This design was run with a modified .lib file in place of the original IHP SG13G2 PDK's. Gate delays, capacitances and power were changed (see the excerpt below), so these are not the results of the original IHP SG13G2. The PDK's .lef, .gds and wire RC files are unchanged.

## src/rtl/riscv_pkg.sv

```systemverilog
// riscv_pkg: shared address width, NOP encoding, fetch-buffer entry and fetch FSM state.
package riscv_pkg;
   localparam int          ALEN = 32;
   localparam logic [31:0] NOP  = 32'h0000_0013;

   typedef struct packed {
      logic [ALEN-1:0] pc;
      logic [31:0]     instr;
      logic            exc;
   } fetch_entry_t;

   typedef enum logic {RUN, HALT} fetch_state_e;
endpackage

```

## src/rtl/fetch_buffer.sv

```systemverilog
// fetch_buffer: synchronous FIFO of fetch entries with flush, and push+pop in the same cycle when full.
module fetch_buffer
   import riscv_pkg::*;
#(
   parameter int DEPTH = 2
) (
   input  logic                     clk,
   input  logic                     rst,
   input  logic                     flush_i,
   input  logic                     push_i,
   input  logic                     pop_i,
   input  fetch_entry_t             din_i,
   output fetch_entry_t             dout_o,
   output logic [$clog2(DEPTH):0]   count_o,
   output logic                     full_o,
   output logic                     empty_o
);
   localparam int AW = $clog2(DEPTH);

   fetch_entry_t   mem_q [DEPTH];
   logic [AW-1:0]  rd_q, wr_q;
   logic [AW:0]    cnt_q;
   logic           do_pop, do_push;

   assign full_o  = cnt_q == (AW+1)'(DEPTH);
   assign empty_o = cnt_q == '0;
   assign count_o = cnt_q;
   assign dout_o  = mem_q[rd_q];
   assign do_pop  = pop_i & ~empty_o & ~flush_i;
   assign do_push = push_i & (flush_i | ~full_o | do_pop);

   always_ff @(posedge clk or negedge rst) begin
      if (!rst) begin
         rd_q  <= '0;
         wr_q  <= '0;
         cnt_q <= '0;
      end else if (flush_i) begin
         // A push alongside a flush lands in slot 0 of the freshly emptied buffer.
         rd_q  <= '0;
         wr_q  <= AW'(push_i);
         cnt_q <= (AW+1)'(push_i);
      end else begin
         rd_q  <= rd_q + AW'(do_pop);
         wr_q  <= wr_q + AW'(do_push);
         cnt_q <= cnt_q + (AW+1)'(do_push) - (AW+1)'(do_pop);
      end
   end

   always_ff @(posedge clk) begin
      if (do_push) mem_q[flush_i ? '0 : wr_q] <= din_i;
   end
endmodule

```

## src/rtl/instruction_fetch_unit.sv

```systemverilog
// instruction_fetch_unit: PC owner and fetch-buffer front end toward decode.
// Optional FETCH_MISALIGN_TRAP_EN: misaligned redirect pushes a trap marker entry and halts fetching.
module instruction_fetch_unit
   import riscv_pkg::*;
#(
   parameter logic [ALEN-1:0] RESET_PC  = '0,
   parameter int              BUF_DEPTH = 2
) (
   input  logic            clk,
   input  logic            rst,
   input  logic            fetch_en,
   input  logic            redirect_valid,
   input  logic [ALEN-1:0] redirect_pc,
   output logic            imem_en,
   output logic [ALEN-1:0] imem_addr,
   input  logic [31:0]     imem_instr,
   output logic            if_valid,
   input  logic            if_ready,
   output logic [ALEN-1:0] if_pc,
   output logic [31:0]     if_instr,
   output logic            if_exc
);
   logic [ALEN-1:0]              pc_q, pc_d;
   fetch_entry_t                 head, hold_q, out, push_entry;
   logic [$clog2(BUF_DEPTH):0]   count;
   logic                         full, empty, pop, space, push, may_fetch;

   assign if_valid  = ~empty;
   assign pop       = if_valid & if_ready & ~redirect_valid;
   assign space     = (count < ($clog2(BUF_DEPTH)+1)'(BUF_DEPTH)) | (full & if_valid & if_ready);
   assign imem_en   = rst & may_fetch & fetch_en & space & ~redirect_valid;
   assign imem_addr = pc_q;
   assign pc_d      = redirect_valid ? (redirect_pc & ~ALEN'(3)) : imem_en ? pc_q + ALEN'(4) : pc_q;

`ifdef FETCH_MISALIGN_TRAP_EN
   fetch_state_e state_q, state_d;
   logic         trap;
   assign trap       = redirect_valid & |redirect_pc[1:0];
   assign may_fetch  = state_q == RUN;
   assign push       = imem_en | trap;
   assign push_entry = trap ? '{pc: redirect_pc, instr: NOP, exc: 1'b1} : '{pc: pc_q, instr: imem_instr, exc: 1'b0};

   always_ff @(posedge clk or negedge rst) begin
      if (!rst) state_q <= RUN;
      else      state_q <= state_d;
   end

   always_comb begin
      state_d = state_q;
      if (redirect_valid) state_d = trap ? HALT : RUN;
   end
`else
   assign may_fetch  = 1'b1;
   assign push       = imem_en;
   assign push_entry = '{pc: pc_q, instr: imem_instr, exc: 1'b0};
`endif

   fetch_buffer #(.DEPTH(BUF_DEPTH)) u_buf (
      .clk     (clk),
      .rst     (rst),
      .flush_i (redirect_valid),
      .push_i  (push),
      .pop_i   (pop),
      .din_i   (push_entry),
      .dout_o  (head),
      .count_o (count),
      .full_o  (full),
      .empty_o (empty)
   );

   // Decode sees the last presented entry while the buffer is empty.
   assign out      = if_valid ? head : hold_q;
   assign if_pc    = out.pc;
   assign if_instr = out.instr;
   assign if_exc   = out.exc;

   always_ff @(posedge clk or negedge rst) begin
      if (!rst) begin
         pc_q   <= RESET_PC;
         hold_q <= '0;
      end else begin
         pc_q   <= pc_d;
         if (if_valid) hold_q <= head;
      end
   end
endmodule

```

## config.mk

```make
export PLATFORM = ihp-sg13g2
export DESIGN_NAME = instruction_fetch_unit
export DESIGN_NICKNAME = d
export VERILOG_FILES = /design/src/rtl/riscv_pkg.sv /design/src/rtl/fetch_buffer.sv /design/src/rtl/instruction_fetch_unit.sv
export SDC_FILE = /design/constraint.sdc
export NUM_CORES = 1
export LEC_CHECK = 0
export BUFFER_PORTS_ARGS = -buffer_cell sg13g2_buf_1
export CAP_MARGIN = 30
export CORE_AREA = 20 20 201 204
export CTS_CLUSTER_SIZE = 4
export DETAILED_ROUTE_END_ITERATION = 12
export DIE_AREA = 0 0 221 224
export GPL_TIMING_DRIVEN = 0
export LIB_FILES = /design/modified/sg13g2_stdcell_typ_1p20V_25C.lib
export PLACE_DENSITY = 0.89
export SYNTH_ARGS = -nofsm -noshare
export SYNTH_HDL_FRONTEND = slang
export SYNTH_SLANG_ARGS = --single-unit
```

## constraint.sdc

```tcl
create_clock -name clk -period 1.6 [get_ports clk]
set_input_delay 0.32 -clock clk [delete_from_list [all_inputs] [get_ports clk]]
set_output_delay 0.32 -clock clk [all_outputs]
set_load 0.01 [all_outputs]
```

## ihp-sg13g2_excerpts/config.mk

```make
# From ihp-sg13g2/config.mk (excerpt)
# The design's config.mk overrides what is set with ?=.
export DONT_USE_CELLS += \
sg13g2_lgcp_1 \
sg13g2_sighold \
sg13g2_slgcp_1 \
sg13g2_dfrbp_2
export IO_PLACER_V ?= Metal2
export IO_PLACER_H ?= Metal3
export CORE_MARGIN ?= 17.5
export PLACE_DENSITY ?= 0.65
export MIN_ROUTING_LAYER    ?= Metal2
export MAX_ROUTING_LAYER    ?= Metal5
```

## ihp-sg13g2_excerpts/tech.lef

```lef
# From ihp-sg13g2/lef/sg13g2_tech.lef (excerpt)
LAYER Metal1
  TYPE ROUTING ;
  DIRECTION HORIZONTAL ;
  PITCH 0.42 ;
  WIDTH 0.16 ;
END Metal1
LAYER Metal2
  TYPE ROUTING ;
  DIRECTION VERTICAL ;
  PITCH 0.48 ;
  WIDTH 0.20 ;
END Metal2
LAYER Metal3
  TYPE ROUTING ;
  DIRECTION HORIZONTAL ;
  PITCH 0.42 ;
  WIDTH 0.20 ;
END Metal3
LAYER Metal4
  TYPE ROUTING ;
  DIRECTION VERTICAL ;
  PITCH 0.48 ;
  WIDTH 0.20 ;
END Metal4
LAYER Metal5
  TYPE ROUTING ;
  DIRECTION HORIZONTAL ;
  PITCH 0.42 ;
  WIDTH 0.20 ;
END Metal5
# From ihp-sg13g2/lef/sg13g2_stdcell.lef (excerpt)
SITE CoreSite
  CLASS CORE ;
  SIZE 0.48 BY 3.78 ;
END CoreSite
```

## ihp-sg13g2_excerpts/setRC.tcl

```tcl
# From ihp-sg13g2/setRC.tcl (excerpt)
# kohm/um and pF/um, for estimates until the routed wires are extracted.
set_layer_rc -layer Metal2 -resistance 2.53519E-03 -capacitance 1.69121E-04
set_layer_rc -layer Metal3 -resistance 1.54329E-03 -capacitance 1.82832E-04
set_layer_rc -layer Metal4 -resistance 6.31424E-04 -capacitance 1.66454E-04
set_layer_rc -layer Metal5 -resistance 6.84051E-04 -capacitance 8.57431E-05
set_wire_rc -signal -resistance 2.07259E-03 -capacitance 1.73072E-04
set_wire_rc -clock -resistance 2.48603E-03 -capacitance 1.44812E-04
```

## ihp-sg13g2_excerpts/modified/cells.lib

```liberty
/* modified .lib (not the original values) */
/* Excerpt of the modified library that the flow read. It holds, for a selection of cell families,
   the type with the most total area after synthesis (run 1). Some cells of the worst setup path
   after layout (run 1) are included. Delay tables are given for some arcs of that path, cut to the
   rows and columns near its slews and loads. Where several tables fit an arc's edges, the slowest
   sets its delay; tables that set no delay on this path are left out. The other tables are samples,
   cut to their first index points. Everything else is left out. */
/* /design/modified/sg13g2_stdcell_typ_1p20V_25C.lib (modified) */
library (sg13g2_stdcell_typ_1p20V_25C) {
  delay_model : table_lookup;
  capacitive_load_unit (1,pf);
  leakage_power_unit : "1pW";
  time_unit : "1ns";
  voltage_unit : "1V";
  input_threshold_pct_fall : 50;
  input_threshold_pct_rise : 50;
  nom_voltage : 1.2;
  output_threshold_pct_fall : 50;
  output_threshold_pct_rise : 50;
  slew_lower_threshold_pct_fall : 20;
  slew_lower_threshold_pct_rise : 20;
  slew_upper_threshold_pct_fall : 80;
  slew_upper_threshold_pct_rise : 80;
  power_lut_template (POWER_7x7ds1) {
    variable_1 : input_transition_time;
    variable_2 : total_output_net_capacitance;
  }
  lu_table_template (TIMING_DELAY_7x7ds1) {
    variable_1 : input_net_transition;
    variable_2 : total_output_net_capacitance;
  }
  power_lut_template (passive_POWER_7x1ds1) {
    variable_1 : input_transition_time;
  }
  cell (sg13g2_a21oi_1) {
    area : 9.072;
    cell_leakage_power : 113.332;
    pin (Y) {
      direction : "output";
      function : "!((A1*A2)+B1)";
      timing () {
        related_pin : "B1";
        timing_sense : negative_unate;
        timing_type : combinational;
        when : "(A1 * !A2)";
        cell_fall (TIMING_DELAY_7x7ds1) {
          index_1 ("0.0186, 0.0966");
          index_2 ("0.001, 0.0234");
          values ( \
            "0.0244872, 0.0817884", \
            "0.0484533, 0.132575" \
          );
        }
      }
    }
    pin (A1) {
      direction : "input";
      capacitance : 0.002381;
      rise_capacitance : 0.00235888;
      fall_capacitance : 0.00240312;
    }
    pin (A2) {
      direction : "input";
      capacitance : 0.0024091;
      rise_capacitance : 0.0024457;
      fall_capacitance : 0.0023725;
    }
    pin (B1) {
      direction : "input";
      capacitance : 0.00227385;
      rise_capacitance : 0.00232955;
      fall_capacitance : 0.00221815;
    }
  }
  cell (sg13g2_and4_1) {
    area : 14.5152;
    cell_leakage_power : 326.604;
    pin (X) {
      direction : "output";
      function : "(A*B*C*D)";
      timing () {
        related_pin : "A";
        timing_sense : positive_unate;
        timing_type : combinational;
        cell_rise (TIMING_DELAY_7x7ds1) {
          index_1 ("0.0186, 0.0966");
          index_2 ("0.001, 0.0234, 0.039");
          values ( \
            "0.0944399, 0.163219, 0.201041", \
            "0.119404, 0.188753, 0.226507" \
          );
        }
      }
    }
    pin (A) {
      direction : "input";
      capacitance : 0.00189582;
      rise_capacitance : 0.00188512;
      fall_capacitance : 0.00190651;
    }
    pin (B) {
      direction : "input";
      capacitance : 0.00199663;
      rise_capacitance : 0.00202421;
      fall_capacitance : 0.00196905;
    }
    pin (C) {
      direction : "input";
      capacitance : 0.00199295;
      rise_capacitance : 0.00202798;
      fall_capacitance : 0.00195793;
    }
    pin (D) {
      direction : "input";
      capacitance : 0.00199932;
      rise_capacitance : 0.0020419;
      fall_capacitance : 0.00195674;
    }
  }
  cell (sg13g2_buf_1) {
    area : 7.2576;
    cell_leakage_power : 179.817;
    pin (X) {
      direction : "output";
      function : "A";
    }
    pin (A) {
      direction : "input";
      capacitance : 0.00165227;
      rise_capacitance : 0.00167369;
      fall_capacitance : 0.00163086;
    }
  }
  cell (sg13g2_buf_2) {
    area : 9.072;
    pin (X) {
      direction : "output";
      function : "A";
      timing () {
        related_pin : "A";
        timing_sense : positive_unate;
        timing_type : combinational;
        cell_rise (TIMING_DELAY_7x7ds1) {
          index_1 ("0.0966, 0.174, 0.3294");
          index_2 ("0.001, 0.0468");
          values ( \
            "0.10847, 0.191079", \
            "0.13657, 0.220898", \
            "0.177239, 0.266472" \
          );
        }
      }
    }
    pin (A) {
      direction : "input";
      capacitance : 0.00191206;
      rise_capacitance : 0.00194399;
      fall_capacitance : 0.00188013;
    }
  }
  cell (sg13g2_dfrbpq_1) {
    area : 48.9888;
    cell_leakage_power : 530.937;
    pin (Q) {
      direction : "output";
      function : "IQ";
    }
    pin (CLK) {
      direction : "input";
      capacitance : 0.00216035;
      rise_capacitance : 0.00231609;
      fall_capacitance : 0.00197865;
      internal_power () {
        rise_power (passive_POWER_7x1ds1) {
          index_1 ("0.0186, 0.0966, 0.174");
          values ( \
            "0.0102735, 0.00991427, 0.00993882" \
          );
        }
      }
    }
    pin (D) {
      direction : "input";
      capacitance : 0.0011073;
      rise_capacitance : 0.00109943;
      fall_capacitance : 0.00111518;
    }
    pin (RESET_B) {
      direction : "input";
      capacitance : 0.00396759;
      rise_capacitance : 0.00397534;
      fall_capacitance : 0.00396114;
    }
    ff (IQ,IQN) {
      clear : "RESET_B'";
      clocked_on : "CLK";
      next_state : "D";
    }
  }
  cell (sg13g2_dfrbpq_2) {
    area : 50.8032;
    pin (Q) {
      direction : "output";
      function : "IQ";
      timing () {
        related_pin : "CLK";
        timing_sense : non_unate;
        timing_type : rising_edge;
        cell_fall (TIMING_DELAY_7x7ds1) {
          index_1 ("0.0186, 0.0966");
          index_2 ("0.001, 0.0468, 0.078");
          values ( \
            "0.178472, 0.245211, 0.282724", \
            "0.218679, 0.285341, 0.322895" \
          );
        }
      }
    }
    pin (CLK) {
      direction : "input";
      capacitance : 0.00216767;
      rise_capacitance : 0.00232367;
      fall_capacitance : 0.00198565;
    }
    pin (D) {
      direction : "input";
      capacitance : 0.00111016;
      rise_capacitance : 0.0011024;
      fall_capacitance : 0.00111793;
    }
    pin (RESET_B) {
      direction : "input";
      capacitance : 0.00400196;
      rise_capacitance : 0.00401004;
      fall_capacitance : 0.00399523;
    }
    ff (IQ,IQN) {
      clear : "RESET_B'";
      clocked_on : "CLK";
      next_state : "D";
    }
  }
  cell (sg13g2_inv_1) {
    area : 5.4432;
    cell_leakage_power : 76.2339;
    pin (Y) {
      direction : "output";
      function : "!(A)";
      timing () {
        related_pin : "A";
        timing_sense : negative_unate;
        timing_type : combinational;
        cell_rise (TIMING_DELAY_7x7ds1) {
          index_1 ("0.0186, 0.0966");
          index_2 ("0.001, 0.0234, 0.039");
          values ( \
            "0.0255002, 0.105272, 0.15889", \
            "0.0493934, 0.15795, 0.213704" \
          );
        }
      }
    }
    pin (A) {
      direction : "input";
      capacitance : 0.00283878;
      rise_capacitance : 0.00289001;
      fall_capacitance : 0.00278755;
    }
  }
  cell (sg13g2_mux2_1) {
    area : 18.144;
    cell_leakage_power : 418.776;
    pin (X) {
      direction : "output";
      function : "(!S*A0)+(S*A1)";
      timing () {
        related_pin : "A0";
        timing_sense : positive_unate;
        timing_type : combinational;
        cell_rise (TIMING_DELAY_7x7ds1) {
          index_1 ("0.0186, 0.0966");
          index_2 ("0.001, 0.0234");
          values ( \
            "0.0754296, 0.142855", \
            "0.109336, 0.177079" \
          );
        }
      }
      internal_power () {
        related_pin : "S";
        rise_power (POWER_7x7ds1) {
          index_1 ("0.0186, 0.0966, 0.174");
          index_2 ("0.001, 0.0234, 0.039");
          values ( \
            "0.00789679, 0.00822791, 0.00825184", \
            "0.00781732, 0.00813166, 0.00818246", \
            "0.00779018, 0.00804292, 0.00809651" \
          );
        }
      }
    }
    pin (A0) {
      direction : "input";
      capacitance : 0.00216883;
      rise_capacitance : 0.00220195;
      fall_capacitance : 0.0021357;
    }
    pin (A1) {
      direction : "input";
      capacitance : 0.00225;
      rise_capacitance : 0.00228298;
      fall_capacitance : 0.00221701;
    }
    pin (S) {
      direction : "input";
      capacitance : 0.00393924;
      rise_capacitance : 0.00397534;
      fall_capacitance : 0.00390314;
    }
  }
  cell (sg13g2_nand2_1) {
    area : 7.2576;
    cell_leakage_power : 103.994;
    pin (Y) {
      direction : "output";
      function : "!(A*B)";
      timing () {
        related_pin : "A";
        timing_sense : negative_unate;
        timing_type : combinational;
        cell_rise (TIMING_DELAY_7x7ds1) {
          index_1 ("0.0186, 0.0966");
          index_2 ("0.001, 0.0234, 0.039");
          values ( \
            "0.0181744, 0.0694882, 0.104077", \
            "0.0349645, 0.10361, 0.139433" \
          );
        }
      }
    }
    pin (A) {
      direction : "input";
      capacitance : 0.00279935;
      rise_capacitance : 0.00283981;
      fall_capacitance : 0.00275889;
    }
    pin (B) {
      direction : "input";
      capacitance : 0.00288878;
      rise_capacitance : 0.00300315;
      fall_capacitance : 0.00277439;
    }
  }
  cell (sg13g2_nor2b_1) {
    area : 9.072;
    cell_leakage_power : 148.494;
    pin (Y) {
      direction : "output";
      function : "!(A+!B_N)";
      timing () {
        related_pin : "A";
        timing_sense : negative_unate;
        timing_type : combinational;
        cell_rise (TIMING_DELAY_7x7ds1) {
          index_1 ("0.0186, 0.0966");
          index_2 ("0.001, 0.0234");
          values ( \
            "0.0367349, 0.174812", \
            "0.0605843, 0.211494" \
          );
        }
      }
    }
    pin (A) {
      direction : "input";
      capacitance : 0.00280654;
      rise_capacitance : 0.00287748;
      fall_capacitance : 0.0027356;
    }
    pin (B_N) {
      direction : "input";
      capacitance : 0.00217529;
      rise_capacitance : 0.00220428;
      fall_capacitance : 0.00214631;
    }
  }
  cell (sg13g2_o21ai_1) {
    area : 9.072;
    cell_leakage_power : 241.882;
    pin (Y) {
      direction : "output";
      function : "!((A1+A2)*B1)";
      timing () {
        related_pin : "A2";
        timing_sense : negative_unate;
        timing_type : combinational;
        cell_rise (TIMING_DELAY_7x7ds1) {
          index_1 ("0.0186, 0.0966");
          index_2 ("0.001, 0.0234");
          values ( \
            "0.0508809, 0.188237", \
            "0.0764707, 0.219233" \
          );
        }
      }
      internal_power () {
        related_pin : "B1";
        rise_power (POWER_7x7ds1) {
          index_1 ("0.0186, 0.0966, 0.174");
          index_2 ("0.001, 0.0234, 0.039");
          values ( \
            "0.00131187, 0.00170969, 0.00170378", \
            "0.00119306, 0.00152686, 0.00155704", \
            "0.00130792, 0.0014148, 0.00152043" \
          );
        }
      }
    }
    pin (A1) {
      direction : "input";
      capacitance : 0.00236009;
      rise_capacitance : 0.00242493;
      fall_capacitance : 0.00229524;
    }
    pin (A2) {
      direction : "input";
      capacitance : 0.00233842;
      rise_capacitance : 0.00246928;
      fall_capacitance : 0.00220756;
    }
    pin (B1) {
      direction : "input";
      capacitance : 0.00224674;
      rise_capacitance : 0.00230973;
      fall_capacitance : 0.00218375;
    }
  }
  cell (sg13g2_or2_1) {
    area : 9.072;
    cell_leakage_power : 135.576;
    pin (X) {
      direction : "output";
      function : "(A+B)";
      timing () {
        related_pin : "A";
        timing_sense : positive_unate;
        timing_type : combinational;
        cell_rise (TIMING_DELAY_7x7ds1) {
          index_1 ("0.0186, 0.0966, 0.174");
          index_2 ("0.001, 0.0234, 0.039");
          values ( \
            "0.0546757, 0.118671, 0.160801", \
            "0.0907245, 0.155227, 0.197409", \
            "0.113972, 0.179318, 0.22146" \
          );
        }
      }
    }
    pin (A) {
      direction : "input";
      capacitance : 0.00192563;
      rise_capacitance : 0.00191825;
      fall_capacitance : 0.00193299;
    }
    pin (B) {
      direction : "input";
      capacitance : 0.00179175;
      rise_capacitance : 0.00183219;
      fall_capacitance : 0.00175131;
    }
  }
  cell (sg13g2_tiehi) {
    area : 7.2576;
    cell_leakage_power : 81.8732;
    pin (L_HI) {
      direction : "output";
      function : "1";
    }
  }
  cell (sg13g2_xor2_1) {
    area : 14.5152;
    cell_leakage_power : 216.236;
    pin (X) {
      direction : "output";
      function : "(A^B)";
      timing () {
        related_pin : "A";
        timing_sense : non_unate;
        timing_type : combinational;
        cell_rise (TIMING_DELAY_7x7ds1) {
          index_1 ("0.0186, 0.0966");
          index_2 ("0.001, 0.0234, 0.039");
          values ( \
            "0.0534408, 0.173507, 0.25574", \
            "0.079479, 0.203628, 0.286129" \
          );
        }
      }
    }
    pin (A) {
      direction : "input";
      capacitance : 0.0042515;
      rise_capacitance : 0.0043021;
      fall_capacitance : 0.00420089;
    }
    pin (B) {
      direction : "input";
      capacitance : 0.00380035;
      rise_capacitance : 0.00386041;
      fall_capacitance : 0.00374029;
    }
  }
}
```

The following results are with the modified .lib, not the original.
The excerpt's cells in the synthesized netlist (run 1)
- cells by type (cell type ; number ; total area (um^2)):
    dfrbpq_1 ; 223 ; 10924.5
    mux2_1 ; 123 ; 2231.7
    o21ai_1 ; 89 ; 807.4
    nand2_1 ; 100 ; 725.8
    nor2b_1 ; 66 ; 598.8
    a21oi_1 ; 65 ; 589.7
    buf_1 ; 57 ; 413.7
    xor2_1 ; 22 ; 319.3
    and4_1 ; 6 ; 87.1
    buf_2 ; 7 ; 63.5
    inv_1 ; 4 ; 21.8
    or2_1 ; 2 ; 18.1
    tiehi ; 1 ; 7.3
    types not in the excerpt (21) ; 105 ; 1542.1
    total ; 870 ; 18350.7

Cell delays on the worst setup path of the routed design (run 1)
Extracted parasitics: loads include the wires, and delays are computed at the effective capacitance, not at the whole load.
- kind: register to output
- launch clock arrival: 0.3406 ns
- arc by arc (cell type ; timing arc ; edge in and out ; wire delay to the input (ns) ; input transition (ns) ; load (pF) ; arc delay (ns)):
    dfrbpq_2 ; CLK to Q ; rise to fall ; 0.0000 ; 0.0238 ; 0.0319 ; 0.2255
    buf_8 ; A to X ; fall to fall ; 0.0011 ; 0.0658 ; 0.0592 ; 0.1230
    buf_8 ; A to X ; fall to fall ; 0.0007 ; 0.0435 ; 0.0286 ; 0.0982
    buf_8 ; A to X ; fall to fall ; 0.0004 ; 0.0306 ; 0.0608 ; 0.1039
    nor2b_1 ; A to Y ; fall to rise ; 0.0010 ; 0.0432 ; 0.0080 ; 0.0886
    a21oi_1 ; B1 to Y ; rise to fall ; 0.0001 ; 0.0882 ; 0.0093 ; 0.0759
    o21ai_1 ; A2 to Y ; fall to rise ; 0.0002 ; 0.0806 ; 0.0150 ; 0.1594
    buf_2 ; A to X ; rise to rise ; 0.0003 ; 0.1564 ; 0.0185 ; 0.1620
- arrival time: 1.3813 ns
- required time: 1.2800 ns
- slack: -0.1013 ns

The following results are with the modified .lib, not the original.
==> key figures, run 1 <==
Pwr
  • P_int: 0.01302 W
  • Cell Pwr Density: 638.2 mW/mm^2
  • Peak VDD IR: 7573 uV
  • Seq pwr share: between 50% and 60%
  • Switching power total: between 0.003 and 0.004 W
  • Gate power share: between 10% and 20%
  • Clk network pwr share: between 20 and 30%
  • Lkg Pwr: 936.2 nW
  • Sw Ratio: 23.28%

Yosys
  • Register bit total from synthesis: 223
  • Sequential share of the synthesized area: between 50 and 60%
  • Most numerous cell in the Yosys netlist: dfrbpq_1
  • Synth Cell Area: 0.01835 mm^2
  • Mean post-synth cell area: approximately 21 um^2
  • Ys Warns: 1
  • Cell variety after synth: 34
  • Dominant synthesized flop cell: dfrbpq_1
  • Synth area leader: dfrbpq_1
  • Synth cell count leaders: 223 x dfrbpq_1, 123 x mux2_1, 100 x nand2_1
  • Gate Count Post-Synth: 870
  • Area share of the largest cell type after synthesis: slightly below 60%
  • Top area cells in the synthesized netlist: dfrbpq_1 60%, mux2_1 12%, o21ai_1 4.4%

Floorplan
  • Die Ht: 224 um
  • Ports: about 170
  • Die area: 0.04950 mm^2
  • Core area: between 0.03 and 0.04 mm^2
  • Initial Utilization: 57.23%
  • Tap Cells: 0
  • Row cnt: 47
  • Die span in x: 221 um

Worst setup path
  • CP max FO: 8
  • WS Path Type: register to primary output
  • Flop-to-flop setup slack: -0.09 ns
  • Critical R2R Launch: u_buf.rd_q
  • Worst Reg-to-Reg Cells: 13
  • Critical path data required time: about 1.3 ns
  • Setup crit end kind: primary output
  • Reg2reg end: hold_q[27]
  • Critical Path Source Type: register
  • Critical path arrival: 1.38 ns

Layout
  • Area occupied by multi-input gates: 0.006554 mm^2
  • Final core occ: 82.93%
  • Post-Layout Inst Area: 0.02659 mm^2
  • Proportion of layout cells with a drive suffix above 1: 23.15%
  • Ant diodes: 0
  • FF/Latch Area: 0.01093 mm^2
  • Fillers: ~950
  • Area added between synthesis and finish: 44.91%
  • Fin nets: 1478

Global routing
  • First-pass GRT wire length: 69840 um
  • Largest net degree at the start of global routing: 11
  • Vias in the first global route: 8583
  • Initial antenna violation count: 0
  • All-Layer GR Usage: 12.54%
  • Congestion Overflow GR: 0

Detailed routing
  • Post-route ant nets: 0
  • Vias: 9043
  • DRC: 0
  • Drt via density: 6.423
  • Detailed-router iteration count before antenna repair: 5
  • Per-cell routed wire length: 37.40 um
  • Final wirelength: 52660 um
  • Initial DRC Count: ~650

Hold path
  • Hold Crit Class: primary input to register
  • Hold path startpoint: redirect_pc[19]
  • Hold Path Depth: 3
  • Hold-critical path endpoint: imem_addr[19]

Run status
  • Outcome: finished with violations
  • Failing checks: setup timing

Timing
  • Final Hold Viols: 0
  • Max Clock Skew: around 0.011 ns
  • Final Cycle Share: 106.3%
  • Max transition margin: 87.56%
  • Min cycle time layout: around 1.7 ns
  • Final setup viols: 51
  • Final WS setup: -0.1013 ns
  • Worst-margin pin slew: 0.3119 ns
  • Setup TNS: -1.928 ns
  • Max-fanout violation count: 0
  • RSZ-0062 raised after global routing: true
  • Slew Viols, Final: 0
  • Final hold slack: 0.1282 ns
  • Max Clk Rate: 0.5878 GHz

CTS
  • Clock buffer depth: 3
  • Reg clk slew, reported paths: 0.03 ns
  • Clk sinks: between 200 and 250
  • CTS tree: built
  • Clock Latency Late Sink: 0.35 ns
  • CTS buffer count: 65
  • Root buf cell: buf_8
  • H-tree depth: 3

Job
  • MaxCap Viol Count: 0

Placement
  • DP Worst Slack: -0.9364 ns
  • Global placer's final weighted congestion: approximately 0.54
  • Port-buffer cells: 162
  • DP Area: 0.02090 mm^2
  • DPL Wire Length: between 20000 and 30000 um
-- power by group through the flow --
stage | Clock, W | Combinational (W) | Sequential, W
floorplan | 0 | 0.00119 | 0.00905
global placement | 0 | 0.00176 | 0.00914
detailed placement | 0 | 0.00187 | 0.00918
CTS | 0.00478 | 0.00228 | 0.00917
global route | 0.00514 | 0.00299 | 0.00937
finish | 0.00492 | 0.00276 | 0.00930
-- routing by layer --
layer	wire (um)	vias up	GRT usage (%)
Metal1	-	4123	-
Metal2	27910	4440	33.88
Metal3	20710	474	17.42
Metal4	4004	6	0.5949
Metal5	36	-	0
-- layout by cell type, fill, tap and decap left out, drive strengths merged, types with 4 or more instances in the layout --
master / count
a21oi: 67
a22oi: 4
and2: 8
and4: 6
buf: 500
dfrbpq: 223
inv: 4
mux2: 125
nand2: 100
nand2b: 9
nand3: 14
nand4: 17
nor2: 8
nor2b: 68
nor3: 5
o21ai: 89
tiehi: 124
xnor2: 6
xor2: 22
-- worst max-delay path: stages, from the launching register on --
cell	delay, ns
dfrbpq_2	0.23
buf_8	0.12
buf_8	0.10
buf_8	0.10
nor2b_1	0.09
a21oi_1	0.08
o21ai_1	0.16
buf_2	0.16
-- metrics by stage --
step	power, W	cells
after floorplan	0.01025	994
after global placement	0.01090	1156
after detailed placement	0.01105	1221
after CTS	0.01623	1392
after global routing	0.01751	1408
final	0.01697	1408
-- registers in the layout, summed over array words and instances, names as in the netlist --
register and count:
u_buf.rd_q 1, imem_addr 30, u_buf.count_o 2, u_buf.mem_q 124
hold_q 65, u_buf.wr_q 1
-- how the worst max path moves through the flow --
stage,depth (start not counted),end,startpoint,slack [ns]
finish,7,if_instr[20],u_buf.rd_q,-0.10
global placement,7,imem_addr[25],rst,-2.11
floorplan,7,u_buf.mem_q[0][58],if_ready,0.31
detailed placement,10,if_pc[14],u_buf.count_o[0],-0.94
global route,7,if_instr[20],u_buf.rd_q,-0.19
CTS,10,if_pc[17],u_buf.count_o[1],-0.18
-- timing repair --
| action | in CTS | in global routing |
|---|---|---|
| pin swaps | 44 | 45 |
| setup buffers | 113 | 37 |
| resized for setup | 222 | 137 |
| endpoints found under the setup margin | 243 | 169 |
| hold buffers | 0 | 0 |
-- area by class of cell --
cell class	count	share of cell area, %
plain buffers	80	5.916
repair buffers	354	14.43
flip-flops and latches	223	41.10
inverters	4	0.08188
tie cells	126	3.439
multi-input cells	555	24.65
clock buffers	66	10.38
-- kinds of logic after synthesis --
kind of cell | share of synthesized area (%)
compound gates | 8.008
buf+inv | 6.328
mux | 12.38
simple gates | 11.46
other cells | 0.07910
flops | 59.53
xor+xnor | 2.215
Note: power is estimated with default switching activity, not from simulation.
==> run 2: changes to the inputs <==
--- a/config.mk
+++ b/config.mk
@@ -7,13 +7,13 @@
 export LEC_CHECK = 0
 export BUFFER_PORTS_ARGS = -buffer_cell sg13g2_buf_1
 export CAP_MARGIN = 30
-export CORE_AREA = 20 20 201 204
+export CORE_AREA = 20 20 244 247
 export CTS_CLUSTER_SIZE = 4
 export DETAILED_ROUTE_END_ITERATION = 12
-export DIE_AREA = 0 0 221 224
+export DIE_AREA = 0 0 264 267
 export GPL_TIMING_DRIVEN = 0
 export LIB_FILES = /design/modified/sg13g2_stdcell_typ_1p20V_25C.lib
-export PLACE_DENSITY = 0.89
+export PLACE_DENSITY = 0.64
 export SYNTH_ARGS = -nofsm -noshare
 export SYNTH_HDL_FRONTEND = slang
 export SYNTH_SLANG_ARGS = --single-unit
The following results are with the modified .lib, not the original.
==> run 2 against run 1 <==
The run still ends with setup timing unresolved. Global-route usage fell by 4.5 points. Critical path depth up 2. Worst setup slack lost 0.030 ns. Via count fell by 15%. Register-to-register slack gained 0.06 ns. Largest power group unchanged.
==> key figures, run 2 (synthesized netlist as in run 1, its figures left out) <==
Timing
  • Max-fanout violation count: 0 (unchanged)
  • Worst-margin pin slew: 0.2909 ns (-0.02098 ns)
  • Max transition margin: 88.40% (+0.84 points)
  • Max Clock Skew: 0.009017 ns (-0.001688 ns)
  • Final WS setup: -0.1316 ns (-0.03031 ns)
  • Max Clk Rate: 0.5775 GHz (-1.8%)
  • Min cycle time layout: 1.732 ns (+0.03031 ns)
  • Slew Viols, Final: 0 (unchanged)
  • Final setup viols: 50 (-2.0%)
  • RSZ-0062 raised after global routing: true
  • Final Hold Viols: 0 (unchanged)
  • Final Cycle Share: 108.2% (+1.9 points)

Layout
  • Area added between synthesis and finish: 44.25%
  • Non-Filler Instances: 1390 (-1.3%)
  • Largest register FFs: 124 (unchanged)
  • Fillers: 2618 (+180%)
  • Proportion of layout cells with a drive suffix above 1: 22.01% (-1.1 points)
  • Final core occ: 53.06% (-30 points)
  • Commonest cells after routing, fill and taps aside: 240 x buf_1, 220 x dfrbpq_1, 124 x tiehi
  • Commonest non-fill, non-tap cell in the layout: buf_1
  • Reg with most FFs: u_buf.mem_q
  • Fin nets: 1460 (-1.2%)
  • Ant diodes: 0 (unchanged)

Detailed routing
  • Initial DRC Count: 327 (-49%)
  • Drt via density: 5.560 (-13%)
  • Final wirelength: 43710 um (-17%)
  • Per-cell routed wire length: 31.44 um (-16%)
  • Detailed-router iteration count before antenna repair: 4 (-1)
  • Post-route ant nets: 0 (unchanged)
  • Vias: 7729 (-15%)
  • DRC: 0 (unchanged)

Hold path
  • Hold Crit Class: primary input to register

Placement
  • Dpl cells: 1222 (+0.082%)
  • Port-buffer cells: 162 (unchanged)
  • DPL Wire Length: 31470 um (+6.7%)
  • Global placer's final weighted congestion: 0.5292 (-2.5%)

Worst setup path
  • Buf/Inv on CP: 7 (+3)
  • Critical path data required time: 1.28 ns (about the same)
  • Crit-path max cell delay: 0.21 ns (-0.02 ns)
  • Setup crit end kind: primary output
  • Crit path top cell by count: buf_16
  • Critical path arrival: 1.41 ns (+0.03 ns)
  • Crit path max-delay cell type: dfrbpq_2
  • Crit path max-delay family: buffers and inverters
  • CP max FO: 8 (unchanged)
  • Cells along the critical path: nor2_2, buf_16, buf_16, buf_16, buf_16, buf_16, o21ai_1, buf_2, buf_8
  • WS Path Type: register to primary output
  • Critical Path Source Type: register

Floorplan
  • Row cnt: 59 (+26%)
  • Ports: 168 (unchanged)
  • Die area: 0.07049 mm^2 (+42%)
  • Die Ht: 267 um (+19%)
  • Die span in x: 264 um (+19%)
  • Initial Utilization: 36.79% (-20 points)
  • Core area: 0.04989 mm^2 (+56%)
  • Tap Cells: 0 (unchanged)

Run status
  • Outcome: finished with violations
  • Failing checks: setup timing

Job
  • MaxCap Viol Count: 0 (unchanged)

Global routing
  • Largest net degree at the start of global routing: 9 (-2)
  • All-Layer GR Usage: 7.989% (-4.5 points)
  • Vias in the first global route: 8353 (-2.7%)
  • First-pass GRT wire length: 63890 um (-8.5%)
  • Initial antenna violation count: 0 (unchanged)
  • Congestion Overflow GR: 0 (unchanged)

CTS
  • Reg clk slew, reported paths: 0.03 ns (about the same)
  • Hold buffers post-CTS: 0 (unchanged)
  • Clk sinks: 223 (unchanged)
  • CTS buffer count: 65 (unchanged)
  • Clock buffer depth: 3 (unchanged)
  • CTS tree: built
  • Root buf cell: buf_8
  • H-tree depth: 3 (unchanged)
  • Clock Latency Late Sink: 0.35 ns (about the same)

Pwr
  • Peak VDD IR: 10510 uV (+39%)
  • Cell Pwr Density: 619.7 mW/mm^2 (-2.9%)
  • Lkg Pwr: 2440 nW (+160%)
==> run 2: cell count changes in the layout (fill, tap and decap cells not counted), moves of 5 or more <==
cell,before,now
buf_1,255,240
a21oi_1,40,53
a21oi_2,27,14
buf_2,96,86
buf_4,5,10
==> run 2: worst reg2reg max path, stage delays in order, from the launching register on <==
cell      delay (ns)
dfrbpq_2        0.21
nor2_2          0.12
buf_16          0.13
buf_2           0.10
buf_16          0.09
buf_16          0.08
buf_16          0.07
o21ai_1         0.06
buf_1           0.09
buf_1           0.07
buf_1           0.07
buf_1           0.07
buf_1           0.07
buf_1           0.08
buf_1           0.07
buf_1           0.07
buf_1           0.07
==> run 2: report_power, final <==
part	switching, W	total, W	internal, W
sequential	0.000386	0.00916	0.00877
combinational	0.00124	0.00241	0.00117
clock	0.00178	0.00484	0.00305
total	0.00341	0.0164	0.0130
==> run 2: final cells by class <==
type                    count  area (um^2)  area share [%]
inverters                   4        21.77         0.08225
multi-input cells         555         6468           24.44
repair buffers            337         3799           14.35
flip-flops and latches    223        10930           41.29
plain buffers              79         1575           5.950
tie cells                 126        914.5           3.455
clock buffers              66         2762           10.43
==> run 2: timing repair <==
item,in CTS,in global routing
pin swaps,38,37
setup endpoints to repair,274,162
endpoints found under the hold margin,0,0
resized for setup,239,106
setup buffers,92,37
==> run 2: worst paths after layout <==
kind | from | endpoint | slack (ns) | cells past startpoint
max in group asynchronous | rst | imem_addr[25] | 0.41 | 4
min in group asynchronous | rst | imem_addr[2] | 0.35 | 2
min | redirect_pc[8] | imem_addr[8] | 0.13 | 3
max reg2reg | u_buf.count_o[0] | hold_q[17] | -0.03 | 16
min reg2reg | hold_q[5] | hold_q[5] | 0.28 | 2
max | u_buf.count_o[0] | if_pc[28] | -0.13 | 9
==> run 2: metrics by stage <==
step | cell area, um^2 | total power [W] | setup slack, ns | setup TNS (ns) | hold WS (ns)
after floorplan | 19250 | 0.01025 | 0.3065 | 0 | 0.2728
after global placement | 20430 | 0.01097 | -2.396 | -539.25 | 0.2579
after detailed placement | 20910 | 0.01106 | -1.042 | -195.53 | 0.2589
after CTS | 25690 | 0.01627 | -0.2520 | -11.47 | 0.09882
after global routing | 26470 | 0.01710 | -0.2322 | -9.594 | 0.08952
final | 26470 | 0.01640 | -0.1316 | -2.764 | 0.1276
==> run 2: per-layer routing <==
layer   up-vias  GRT usage, %  wire length [um]  part of all wire (%)
Metal1     4072             -                 -                     -
Metal2     3576         19.28             23500                    54
Metal3       79         13.18             19740                    45
Metal4        2       0.06662               450                   1.0
Metal5        -             0                 6                 0.014
==> run 3: changes to the inputs <==
--- a/config.mk
+++ b/config.mk
@@ -5,12 +5,13 @@
 export SDC_FILE = /design/constraint.sdc
 export NUM_CORES = 1
 export LEC_CHECK = 0
+export ABC_AREA = 1
 export BUFFER_PORTS_ARGS = -buffer_cell sg13g2_buf_1
 export CAP_MARGIN = 30
-export CORE_AREA = 20 20 244 247
+export CORE_AREA = 20 20 240 243
 export CTS_CLUSTER_SIZE = 4
 export DETAILED_ROUTE_END_ITERATION = 12
-export DIE_AREA = 0 0 264 267
+export DIE_AREA = 0 0 260 263
 export GPL_TIMING_DRIVEN = 0
 export LIB_FILES = /design/modified/sg13g2_stdcell_typ_1p20V_25C.lib
 export PLACE_DENSITY = 0.64
The following results are with the modified .lib, not the original.
==> run 3 against run 2 <==
The run still ends with setup timing unresolved. Worst hold slack improved by 0.023 ns. Largest power group unchanged. Critical path type is now register to register. Sequential cell count did not move. Synthesized cell count rose by 21%.
==> key figures, run 3 <==
Placement
  • DPL Wire Length: 33510 um (+6.5%)
  • DP Worst Slack: -1.402 ns (-0.3601 ns)
  • Global placer's final weighted congestion: 0.5559 (+5.0%)
  • Port-buffer cells: 162 (unchanged)
  • DP Area: 0.02033 mm^2 (-2.8%)

Timing
  • Final Hold Viols: 0 (unchanged)
  • Max transition margin: 86.45% (-2.0 points)
  • Max Clk Rate: 0.4621 GHz (-20%)
  • Final WS setup: -0.5641 ns (-0.4325 ns)
  • Max Clock Skew: 0.008585 ns (-0.0004312 ns)
  • Min cycle time layout: 2.164 ns (+0.4325 ns)
  • Slew Viols, Final: 0 (unchanged)
  • Setup TNS: -9.834 ns (-7.069 ns)
  • Final setup viols: 74 (+48%)
  • Final Cycle Share: 135.3% (+27 points)
  • Final hold slack: 0.1505 ns (+0.02292 ns)
  • RSZ-0062 raised after global routing: true
  • Worst-margin pin slew: 0.3399 ns (+0.04898 ns)
  • Max-fanout violation count: 0 (unchanged)

Worst setup path
  • Crit path max-delay family: simple AND/OR/NAND/NOR gates
  • Critical Path Source Type: register
  • WS Path Type: register to register
  • Crit path max-delay cell type: dfrbpq_2
  • Critical path data required time: 1.82 ns (+0.54 ns)
  • Cells along the critical path: nand3_1, buf_1, buf_1, nor3_2, nand4_1, nor2b_2, nand4_1, buf_2, nor2b_2, nand4_1, nor2b_2, nand4_1, nor2b_2, nand4_1, nor2b_2, nand3_1, nand2_1, nand3_1, nand3_1
  • CP max FO: 4 (-4)
  • Critical path arrival: 2.38 ns (+0.97 ns)
  • Crit-path max cell delay: 0.20 ns (about the same)
  • Setup crit end kind: register
  • Buf/Inv on CP: 3 (-4)

Yosys
  • Mean post-synth cell area: 16.82 um^2 (-20%)
  • Most numerous cell in the Yosys netlist: nand2_1
  • Fraction of synthesized cell area in xor and xnor cells: 1.233% (-0.98 points)
  • Synth cell count leaders: 251 x nand2_1, 223 x dfrbpq_1, 145 x o21ai_1
  • Synth Cell Area: 0.01766 mm^2 (-3.7%)
  • Compound-Gate Fraction of Synth Area: 15.64% (+7.6 points)
  • Ys Warns: 1 (unchanged)
  • Synth area leader: dfrbpq_1
  • Mux cell area share after synthesis: 0% (-12 points)
  • Top area cells in the synthesized netlist: dfrbpq_1 62%, nand2_1 10%, o21ai_1 7.4%
  • Gate Count Post-Synth: 1050 (+21%)
  • Dominant synthesized flop cell: dfrbpq_1
  • Area share of the largest cell type after synthesis: 61.85% (+2.3 points)
  • Cell variety after synth: 26 (-24%)
  • Sequential share of the synthesized area: 61.85% (+2.3 points)
  • Register bit total from synthesis: 223 (unchanged)
  • Largest family of logic cells by synthesized area: compound AO/OA/AOI/OAI gates
  • Simple-gate area share of the yosys netlist: 14.07% (+2.6 points)

CTS
  • Reg clk slew, reported paths: 0.03 ns (about the same)
  • Clock buffer depth: 3 (unchanged)
  • H-tree depth: 3 (unchanged)
  • CTS buffer count: 65 (unchanged)
  • Hold buffers post-CTS: 0 (unchanged)
  • Clock Latency Late Sink: 0.35 ns (about the same)
  • CTS tree: built
  • Clk sinks: 223 (unchanged)
  • Root buf cell: buf_8

Run status
  • Outcome: finished with violations
  • Failing checks: setup timing

Global routing
  • All-Layer GR Usage: 9.094% (+1.1 points)
  • Congestion Overflow GR: 0 (unchanged)
  • Largest net degree at the start of global routing: 9 (unchanged)
  • Vias in the first global route: 9974 (+19%)
  • Initial antenna violation count: 0 (unchanged)
  • First-pass GRT wire length: 71810 um (+12%)

Layout
  • Commonest cells after routing, fill and taps aside: 352 x buf_1, 235 x nand2_1, 217 x dfrbpq_1
  • Commonest non-fill, non-tap cell in the layout: buf_1
  • Area occupied by multi-input gates: 0.005822 mm^2 (-10%)
  • Fillers: 2495 (-4.7%)
  • Proportion of layout cells with a drive suffix above 1: 20.32% (-1.7 points)
  • Ant diodes: 0 (unchanged)
  • Post-Layout Inst Area: 0.02757 mm^2 (+4.2%)
  • Fin nets: 1767 (+21%)
  • Largest register FFs: 124 (unchanged)
  • Area added between synthesis and finish: 56.07%
  • FF/Latch Area: 0.01094 mm^2 (about the same)
  • Reg with most FFs: u_buf.mem_q

Detailed routing
  • Drt via density: 5.493 (-1.2%)
  • Final wirelength: 47730 um (+9.2%)
  • DRC: 0 (unchanged)
  • Vias: 9382 (+21%)
  • Initial DRC Count: 408 (+25%)
  • Post-route ant nets: 0 (unchanged)
  • Per-cell routed wire length: 27.95 um (-11%)
  • Detailed-router iteration count before antenna repair: 4 (unchanged)

Pwr
  • Cell Pwr Density: 593.2 mW/mm^2 (-4.3%)
  • Lkg Pwr: 2171 nW (-11%)
  • Design Power: 0.01635 W (-0.31%)
  • Peak VDD IR: 12200 uV (+16%)

Floorplan
  • Die Ht: 263 um (-1.5%)
  • Tap Cells: 0 (unchanged)
  • Die span in x: 260 um (-1.5%)
  • Core area: 0.04820 mm^2 (-3.4%)
  • Row cnt: 58 (-1.7%)
  • Die area: 0.06838 mm^2 (-3.0%)
  • Initial Utilization: 36.65% (-0.14 points)
  • Ports: 168 (unchanged)

Job
  • MaxCap Viol Count: 0 (unchanged)

Hold path
  • Hold Crit Class: primary input to register
## run 3: cell types whose count changed after synthesis, sizes merged, moves of 17 or more
cell,delta
o21ai,+56
nand3,+17
nor2b,-62
a22oi,+59
xor2,-21
inv,+136
mux2,-125
nand2,+151
buf,-20
## run 3: logic make-up (layout without fill, tap and decap cells)
group | after synthesis | in the layout
xor gates and xnor gates | 15 | 15
DFF | 223 | 223
other | 2 | 126
buffers and inverters | 206 | 740
AOI/OAI and AO/OA | 286 | 286
and+or+nand+nor | 318 | 318
## run 3: worst paths after layout
check                                   start                 end  slack [ns]  depth (start not counted)
hold reg to reg            u_buf.mem_q[0][34]  u_buf.mem_q[0][34]        0.28                          2
setup reg to reg                 imem_addr[4]       imem_addr[30]       -0.56                         19
min in group asynchronous                 rst          u_buf.wr_q        0.35                          2
setup / recovery                 imem_addr[4]       imem_addr[30]       -0.56                         19
max in group asynchronous                 rst       imem_addr[24]        0.37                          5
hold / removal                redirect_pc[20]       imem_addr[20]        0.15                          3
## run 3: cell type report
class                   instances  area share, %
flip-flops and latches        223          39.66
multi-input cells             619          21.12
repair buffers                466          19.12
clock buffers                  77          10.31
plain buffers                  57          3.567
tie cells                     126          3.317
inverters                     140          2.902
## run 3: repair_timing
action	in CTS	in global routing
pin swaps	65	60
setup endpoints to repair	270	138
setup buffers	249	59
cloned	0	0
gates resized for setup	318	126
## run 3: metrics by stage
| stage | cells | util, % |
|---|---|---|
| 3_3_place_gp | 1336 | 40.97 |
| 2_1_floorplan | 1174 | - |
| 4_1_cts | 1715 | 55.62 |
| 5_1_grt | 1708 | 57.20 |
| 3_5_place_dp | 1416 | 42.17 |
| 6_report | 1708 | 57.20 |
## run 3: power breakdown
part	total, W	internal (W)	switching [W]
logic	0.00248	0.00100	0.00147
registers	0.00902	0.00865	0.000379
clock network	0.00485	0.00309	0.00176
total	0.0164	0.0127	0.00361
## run 3: layer usage
layer	global-route usage, %	vias to the layer above	routed length [um]
Metal1	-	4823	-
Metal3	14.52	220	21250
Metal5	0	-	0
Metal4	0.5871	0	1588
Metal2	22.16	4339	24890
## run 3: worst register-to-register path: cells and delay by family (launching register included)
kind | cells | stage delay (ns)
and+or+nand+nor | 16 | 1.51
buffers and inverters | 3 | 0.33
DFF | 1 | 0.20
